## src/rtl/cgra_top.sv

```systemverilog
// Four-sided CGRA top: each output side is a 16-bit processing element that picks
// an input side, applies one op with a per-side constant, and optionally registers it.
module cgra_top (
    input  logic        clk_in,
    input  logic        reset_in,
    input  logic [31:0] config_addr_in,
    input  logic [31:0] config_data_in,
    input  logic pad_S0_T0_in, pad_S0_T1_in, pad_S0_T2_in, pad_S0_T3_in,
    input  logic pad_S0_T4_in, pad_S0_T5_in, pad_S0_T6_in, pad_S0_T7_in,
    input  logic pad_S0_T8_in, pad_S0_T9_in, pad_S0_T10_in, pad_S0_T11_in,
    input  logic pad_S0_T12_in, pad_S0_T13_in, pad_S0_T14_in, pad_S0_T15_in,
    input  logic pad_S1_T0_in, pad_S1_T1_in, pad_S1_T2_in, pad_S1_T3_in,
    input  logic pad_S1_T4_in, pad_S1_T5_in, pad_S1_T6_in, pad_S1_T7_in,
    input  logic pad_S1_T8_in, pad_S1_T9_in, pad_S1_T10_in, pad_S1_T11_in,
    input  logic pad_S1_T12_in, pad_S1_T13_in, pad_S1_T14_in, pad_S1_T15_in,
    input  logic pad_S2_T0_in, pad_S2_T1_in, pad_S2_T2_in, pad_S2_T3_in,
    input  logic pad_S2_T4_in, pad_S2_T5_in, pad_S2_T6_in, pad_S2_T7_in,
    input  logic pad_S2_T8_in, pad_S2_T9_in, pad_S2_T10_in, pad_S2_T11_in,
    input  logic pad_S2_T12_in, pad_S2_T13_in, pad_S2_T14_in, pad_S2_T15_in,
    input  logic pad_S3_T0_in, pad_S3_T1_in, pad_S3_T2_in, pad_S3_T3_in,
    input  logic pad_S3_T4_in, pad_S3_T5_in, pad_S3_T6_in, pad_S3_T7_in,
    input  logic pad_S3_T8_in, pad_S3_T9_in, pad_S3_T10_in, pad_S3_T11_in,
    input  logic pad_S3_T12_in, pad_S3_T13_in, pad_S3_T14_in, pad_S3_T15_in,
    output logic pad_S0_T0_out, pad_S0_T1_out, pad_S0_T2_out, pad_S0_T3_out,
    output logic pad_S0_T4_out, pad_S0_T5_out, pad_S0_T6_out, pad_S0_T7_out,
    output logic pad_S0_T8_out, pad_S0_T9_out, pad_S0_T10_out, pad_S0_T11_out,
    output logic pad_S0_T12_out, pad_S0_T13_out, pad_S0_T14_out, pad_S0_T15_out,
    output logic pad_S1_T0_out, pad_S1_T1_out, pad_S1_T2_out, pad_S1_T3_out,
    output logic pad_S1_T4_out, pad_S1_T5_out, pad_S1_T6_out, pad_S1_T7_out,
    output logic pad_S1_T8_out, pad_S1_T9_out, pad_S1_T10_out, pad_S1_T11_out,
    output logic pad_S1_T12_out, pad_S1_T13_out, pad_S1_T14_out, pad_S1_T15_out,
    output logic pad_S2_T0_out, pad_S2_T1_out, pad_S2_T2_out, pad_S2_T3_out,
    output logic pad_S2_T4_out, pad_S2_T5_out, pad_S2_T6_out, pad_S2_T7_out,
    output logic pad_S2_T8_out, pad_S2_T9_out, pad_S2_T10_out, pad_S2_T11_out,
    output logic pad_S2_T12_out, pad_S2_T13_out, pad_S2_T14_out, pad_S2_T15_out,
    output logic pad_S3_T0_out, pad_S3_T1_out, pad_S3_T2_out, pad_S3_T3_out,
    output logic pad_S3_T4_out, pad_S3_T5_out, pad_S3_T6_out, pad_S3_T7_out,
    output logic pad_S3_T8_out, pad_S3_T9_out, pad_S3_T10_out, pad_S3_T11_out,
    output logic pad_S3_T12_out, pad_S3_T13_out, pad_S3_T14_out, pad_S3_T15_out,
    input  logic        tdi,
    input  logic        tms,
    input  logic        tck,
    input  logic        trst_n,
    output logic        tdo
);

    logic [15:0] in_s   [4];
    logic [15:0] res_s  [4];
    logic [15:0] out_s  [4];
    logic [6:0]  cfg_q  [4];
    logic [6:0]  cfg_d  [4];
    logic [15:0] const_q[4];
    logic [15:0] const_d[4];
    logic [15:0] pipe_q [4];
    logic        unused_s;

    function automatic logic [15:0] pe_op(input logic [15:0] a, input logic [15:0] c,
                                          input logic [2:0] op);
        logic [15:0] r;
        case (op)
            3'd0:    r = a;
            3'd1:    r = a + c;
            3'd2:    r = a - c;
            3'd3:    r = a << c[3:0];
            3'd4:    r = a & c;
            3'd5:    r = a | c;
            3'd6:    r = a ^ c;
            3'd7:    r = a * c;
            default: r = 16'h0000;
        endcase
        return r;
    endfunction

    // Track T0 is the MSB of each side word.
    assign in_s[0] = {pad_S0_T0_in, pad_S0_T1_in, pad_S0_T2_in, pad_S0_T3_in, pad_S0_T4_in, pad_S0_T5_in, pad_S0_T6_in, pad_S0_T7_in,
                      pad_S0_T8_in, pad_S0_T9_in, pad_S0_T10_in, pad_S0_T11_in, pad_S0_T12_in, pad_S0_T13_in, pad_S0_T14_in, pad_S0_T15_in};
    assign in_s[1] = {pad_S1_T0_in, pad_S1_T1_in, pad_S1_T2_in, pad_S1_T3_in, pad_S1_T4_in, pad_S1_T5_in, pad_S1_T6_in, pad_S1_T7_in,
                      pad_S1_T8_in, pad_S1_T9_in, pad_S1_T10_in, pad_S1_T11_in, pad_S1_T12_in, pad_S1_T13_in, pad_S1_T14_in, pad_S1_T15_in};
    assign in_s[2] = {pad_S2_T0_in, pad_S2_T1_in, pad_S2_T2_in, pad_S2_T3_in, pad_S2_T4_in, pad_S2_T5_in, pad_S2_T6_in, pad_S2_T7_in,
                      pad_S2_T8_in, pad_S2_T9_in, pad_S2_T10_in, pad_S2_T11_in, pad_S2_T12_in, pad_S2_T13_in, pad_S2_T14_in, pad_S2_T15_in};
    assign in_s[3] = {pad_S3_T0_in, pad_S3_T1_in, pad_S3_T2_in, pad_S3_T3_in, pad_S3_T4_in, pad_S3_T5_in, pad_S3_T6_in, pad_S3_T7_in,
                      pad_S3_T8_in, pad_S3_T9_in, pad_S3_T10_in, pad_S3_T11_in, pad_S3_T12_in, pad_S3_T13_in, pad_S3_T14_in, pad_S3_T15_in};

    // Config decode, PE result and output select per side.
    always_comb begin
        for (int s = 0; s < 4; s++) begin
            if (config_addr_in == (32'h0000_0010 + 32'(s))) begin
                cfg_d[s] = config_data_in[6:0];
            end else begin
                cfg_d[s] = cfg_q[s];
            end
            if (config_addr_in == (32'h0000_0020 + 32'(s))) begin
                const_d[s] = config_data_in[15:0];
            end else begin
                const_d[s] = const_q[s];
            end
            res_s[s] = pe_op(in_s[cfg_q[s][1:0]], const_q[s], cfg_q[s][4:2]);
            if (!cfg_q[s][6]) begin
                out_s[s] = 16'h0000;
            end else if (cfg_q[s][5]) begin
                out_s[s] = pipe_q[s];
            end else begin
                out_s[s] = res_s[s];
            end
        end
    end

    // Config and pipeline registers; all reads on an edge see pre-edge values.
    always_ff @(posedge clk_in or posedge reset_in) begin
        if (reset_in) begin
            for (int s = 0; s < 4; s++) begin
                cfg_q[s]   <= 7'h00;
                const_q[s] <= 16'h0000;
                pipe_q[s]  <= 16'h0000;
            end
        end else begin
            for (int s = 0; s < 4; s++) begin
                cfg_q[s]   <= cfg_d[s];
                const_q[s] <= const_d[s];
                pipe_q[s]  <= res_s[s];
            end
        end
    end

    assign {pad_S0_T0_out, pad_S0_T1_out, pad_S0_T2_out, pad_S0_T3_out, pad_S0_T4_out, pad_S0_T5_out, pad_S0_T6_out, pad_S0_T7_out,
            pad_S0_T8_out, pad_S0_T9_out, pad_S0_T10_out, pad_S0_T11_out, pad_S0_T12_out, pad_S0_T13_out, pad_S0_T14_out, pad_S0_T15_out} = out_s[0];
    assign {pad_S1_T0_out, pad_S1_T1_out, pad_S1_T2_out, pad_S1_T3_out, pad_S1_T4_out, pad_S1_T5_out, pad_S1_T6_out, pad_S1_T7_out,
            pad_S1_T8_out, pad_S1_T9_out, pad_S1_T10_out, pad_S1_T11_out, pad_S1_T12_out, pad_S1_T13_out, pad_S1_T14_out, pad_S1_T15_out} = out_s[1];
    assign {pad_S2_T0_out, pad_S2_T1_out, pad_S2_T2_out, pad_S2_T3_out, pad_S2_T4_out, pad_S2_T5_out, pad_S2_T6_out, pad_S2_T7_out,
            pad_S2_T8_out, pad_S2_T9_out, pad_S2_T10_out, pad_S2_T11_out, pad_S2_T12_out, pad_S2_T13_out, pad_S2_T14_out, pad_S2_T15_out} = out_s[2];
    assign {pad_S3_T0_out, pad_S3_T1_out, pad_S3_T2_out, pad_S3_T3_out, pad_S3_T4_out, pad_S3_T5_out, pad_S3_T6_out, pad_S3_T7_out,
            pad_S3_T8_out, pad_S3_T9_out, pad_S3_T10_out, pad_S3_T11_out, pad_S3_T12_out, pad_S3_T13_out, pad_S3_T14_out, pad_S3_T15_out} = out_s[3];

    // JTAG exists only for pin compatibility.
    assign tdo      = 1'b0;
    assign unused_s = ^{tdi, tms, tck, trst_n, config_data_in[31:16]};

endmodule

```

## config.mk

```make
export PLATFORM = ihp-sg13g2
export DESIGN_NAME = cgra_top
export DESIGN_NICKNAME = d
export VERILOG_FILES = /design/src/rtl/cgra_top.sv
export SDC_FILE = /design/constraint.sdc
export NUM_CORES = 2
export LEC_CHECK = 0
export ABC_AREA = 0
export BUFFER_PORTS_ARGS = -buffer_cell sg13g2_buf_4
export CAP_MARGIN = 25
export CORE_ASPECT_RATIO = 1.75
export CORE_MARGIN = 18
export CORE_UTILIZATION = 28
export DETAILED_ROUTE_END_ITERATION = 10
export GPL_TIMING_DRIVEN = 0
export MAX_ROUTING_LAYER = Metal4
export PLACE_DENSITY = 0.42
export SETUP_SLACK_MARGIN = 0.2
export SLEW_MARGIN = 20
export SYNTH_ARGS = -nofsm -noshare
export SYNTH_HDL_FRONTEND = slang
export SYNTH_SLANG_ARGS = --single-unit
export TNS_END_PERCENT = 1
```

## constraint.sdc

```tcl
create_clock -name clk_in -period 13.1 [get_ports clk_in]
set_input_delay 1.965 -clock clk_in [delete_from_list [all_inputs] [get_ports clk_in]]
set_output_delay 1.965 -clock clk_in [all_outputs]
set_load 0.01 [all_outputs]
```

==> results.cfg <==
[die]
initial_core_util = 0.2815
row_count = 174
design.core.area_sq_um = 248100
taps = 0
io_pins = 199
die_y_um = 696.7
die_area_sq_um = 288100
die_w_um = 413.6

[clock_network]
cts_hold_buf = 0
cts_root_buffer = buf_16
cts_buffer_depth = 3
clock-sinks = 156
postCtsSetupBuffers = 0
path_clk_slew_ns = 0.02
ctsResizeCount = 0
cts_tree = built
clk_latency_ns = 0.34
htreeDepth = 5
numCtsBuffers = 49

[timing]
setup_viol = 0
fin_crit_ns = 8.978
hold_violations = 0
layout_setup_ws_ns = 4.122
hold_slack_ns = 0.4444
rsz0062_at_grt = false
period_share = 0.6853
timing.fmax_mhz = 111.4
finClkSkew_ns = 0.01909
max_slew_margin = 0.7070
slew_viol_final = 0
finalSetupTns_ns = 0
drv_fanout = 2
worst_pin_slew_ns = 0.7347

[drt]
wl_metal3_um = 100900
ant_nets = 0
vias = 47300
wl_metal4_um = 43830
firstDrtPassIters = 5
dr.first_iter.drc_count = 4843
dr.max_layer_used = Metal4
wl_um = 294300
wl_metal2_um = 149500
wl_per_cell_um = 44.33
via_per_inst = 7.126
drcViolationCount = 0

[finish]
syn_to_final_growth_pct = 9.660
nets = 6769
drive_above_1_share = 0.06690

[place]
portBuffers = 132
dp_hpwl_um = 251600
gp_congestion = 0.6649
place_worst_setup_slack_ns = 4.135

[setup_path]
worstPathRequired_ns = 11.13
crit_fanout = 8
critPathCaptureType = output pin
critical_path.startpoint_type = input pin
cp.arrival_ns = 7.01
critical_path_class = input pin to output pin

[synthesis]
ys_seq_area_frac = 0.1094
synth.avg_cell_area_sq_um = 11.45
postSynthCellCount = 6103
syn_nets = 6237
ys_ff_latch = 156
netlist_area_sq_um = 69850
yosys_warnings = 1
ys.flop_type = dfrbpq_1
yosysUniqueCellTypes = 41

[run_status]
violations = fanout limit
status = complete, but fails checks

[global_route]
grt_pass1_wl_um = 397000
grt.total_usage = 0.1780
grt_max_degree = 17
grt_overflow = 0
grt_antenna_before_repair = 2
grt_pass1_vias = 42830

[power]
pwr_density_cell_nw_per_um2 = 41.59
p_leak_nw = 10970
vdd_drop_max_uv = 8085
power_mw = 3.185

[flow_run]
maxCapViolCount = 0

[min_path]
hold_path.class = flip-flop to flip-flop
[cell usage after synthesis (27+ instances only)]
library cell	n	area share
buf_8	29	0.0098
nand3_1	120	0.016
o21ai_1	667	0.087
inv_1	159	0.012
nand2_1	973	0.10
a21oi_1	392	0.051
and2_1	162	0.021
a221oi_1	110	0.023
or3_1	27	0.0049
a21o_1	131	0.024
a22oi_1	144	0.022
dfrbpq_1	156	0.11
nor2b_1	101	0.013
nand2b_1	119	0.015
nor2_1	481	0.050
mux2_1	216	0.056
or2_1	95	0.012
xnor2_1	796	0.17
xor2_1	247	0.051
nor3_1	85	0.011
buf_1	471	0.049
nand4_1	53	0.0083
mux4_1	62	0.034
buf_4	60	0.012
buf_2	133	0.017
[report_power, final]
group	internal (mW)	switching, mW	total (mW)
Clock	0.543	0.243	0.796
Combinational	0.635	1.05	1.69
Sequential	0.695	0.00633	0.701
[per-stage QoR]
stage               utilization  std cells  instance area [sq um]
CTS                      0.3086       6636                  76570
finish                   0.3087       6638                  76600
detailed placement       0.2995       6583                  74320
floorplan                     -       6103                  69850
global route             0.3087       6637                  76590
global placement         0.2892       6235                  71770
[state kept, by name, summed over array words and instances, names as in the netlist]
register,count
const_q,64
pipe_q,64
cfg_q,28
[cells in the final DEF (no fill, tap or decap), types with 3 or more instances in the layout]
cell type | Yosys | layout
nor2_2 | 6 | 6
and4_1 | 13 | 13
buf_16 | 6 | 55
a21o_1 | 131 | 131
mux2_1 | 216 | 216
nor4_1 | 22 | 22
a22oi_1 | 144 | 144
inv_1 | 159 | 163
nand3_1 | 120 | 120
nand2_2 | 11 | 11
buf_2 | 133 | 133
xor2_1 | 247 | 247
nor2_1 | 481 | 481
or3_1 | 27 | 27
a221oi_1 | 110 | 110
nand3b_1 | 8 | 8
and3_1 | 26 | 26
nor3_1 | 85 | 85
o21ai_1 | 667 | 667
nand2b_1 | 119 | 119
buf_1 | 471 | 817
or2_1 | 95 | 95
mux4_1 | 62 | 62
nand2_1 | 973 | 973
dfrbpq_1 | 156 | 156
buf_4 | 60 | 192
a21oi_2 | 7 | 7
xnor2_1 | 796 | 796
buf_8 | 29 | 32
nor4_2 | 3 | 3
nor2b_1 | 101 | 101
or4_1 | 6 | 6
and2_1 | 162 | 162
a21oi_1 | 392 | 392
nand4_1 | 53 | 53
[layer usage]
| metal | vias to the layer above | GRT usage |
|---|---|---|
| Metal4 | 0 | 0.03617 |
| Metal5 | - | - |
| Metal1 | 21580 | - |
| Metal3 | 2983 | 0.1564 |
| Metal2 | 22740 | 0.3467 |
[final timing paths]
| kind | startpoint | end | slack (ns) | cells after the start |
|---|---|---|---|---|
| max | pad_S2_T14_in | pad_S2_T0_out | 4.12 | 28 |
| min | const_q[13]$_DFFE_PP0P_ | const_q[13]$_DFFE_PP0P_ | 0.44 | 2 |
| max reg2reg | cfg_q[7]$_DFFE_PP0P_ | pipe_q[31]$_DFF_PP0_ | 7.52 | 29 |
| min reg2reg | const_q[13]$_DFFE_PP0P_ | const_q[13]$_DFFE_PP0P_ | 0.44 | 2 |
| max in group asynchronous | reset_in | pipe_q[18]$_DFF_PP0_ | 9.73 | 6 |
| min in group asynchronous | reset_in | const_q[53]$_DFFE_PP0P_ | 2.32 | 3 |
[layout make-up]
class	count	area [sq um]
Antenna cell	1	5.443
Buffer	699	6452
Clock buffer	49	2223
Clock inverter	4	21.77
Fill cell	17470	171500
Inverter	160	876.4
Multi-Input combinational cell	5087	54870
Sequential cell	156	7642
Tie cell	1	7.258
Timing Repair Buffer	481	4498
[critical path, cell delays in order]
cell and delay [ns]:
buf_2 0.13, mux4_1 0.20, buf_4 0.11, buf_1 0.25, buf_4 0.21, buf_1 0.29
buf_2 0.25, buf_1 0.35, nand2_1 0.19, xnor2_1 0.14, xnor2_1 0.12, xnor2_1 0.22
xnor2_1 0.20, xnor2_1 0.14, xnor2_1 0.18, xnor2_1 0.21, xnor2_1 0.16, nor2_2 0.13
inv_1 0.06, a221oi_1 0.14, nand3_1 0.10, buf_2 0.11, a21o_1 0.11, o21ai_1 0.07
xnor2_1 0.48, a22oi_1 0.24, a21oi_1 0.12, buf_4 0.12
[cells by family (layout without fill, tap and decap cells)]
logic type | Yosys count | in the layout | share of synthesized area
DFF | 156 | 156 | 0.1094
buffers and inverters | 859 | 1393 | 0.1049
AOI/OAI and AO/OA | 1452 | 1452 | 0.2083
other | 1 | 2 | 0.0001039
muxes | 278 | 278 | 0.08994
xor gates and xnor gates | 1043 | 1043 | 0.2168
and+or+nand+nor | 2314 | 2314 | 0.2706
(Power assumes the default switching activity.)
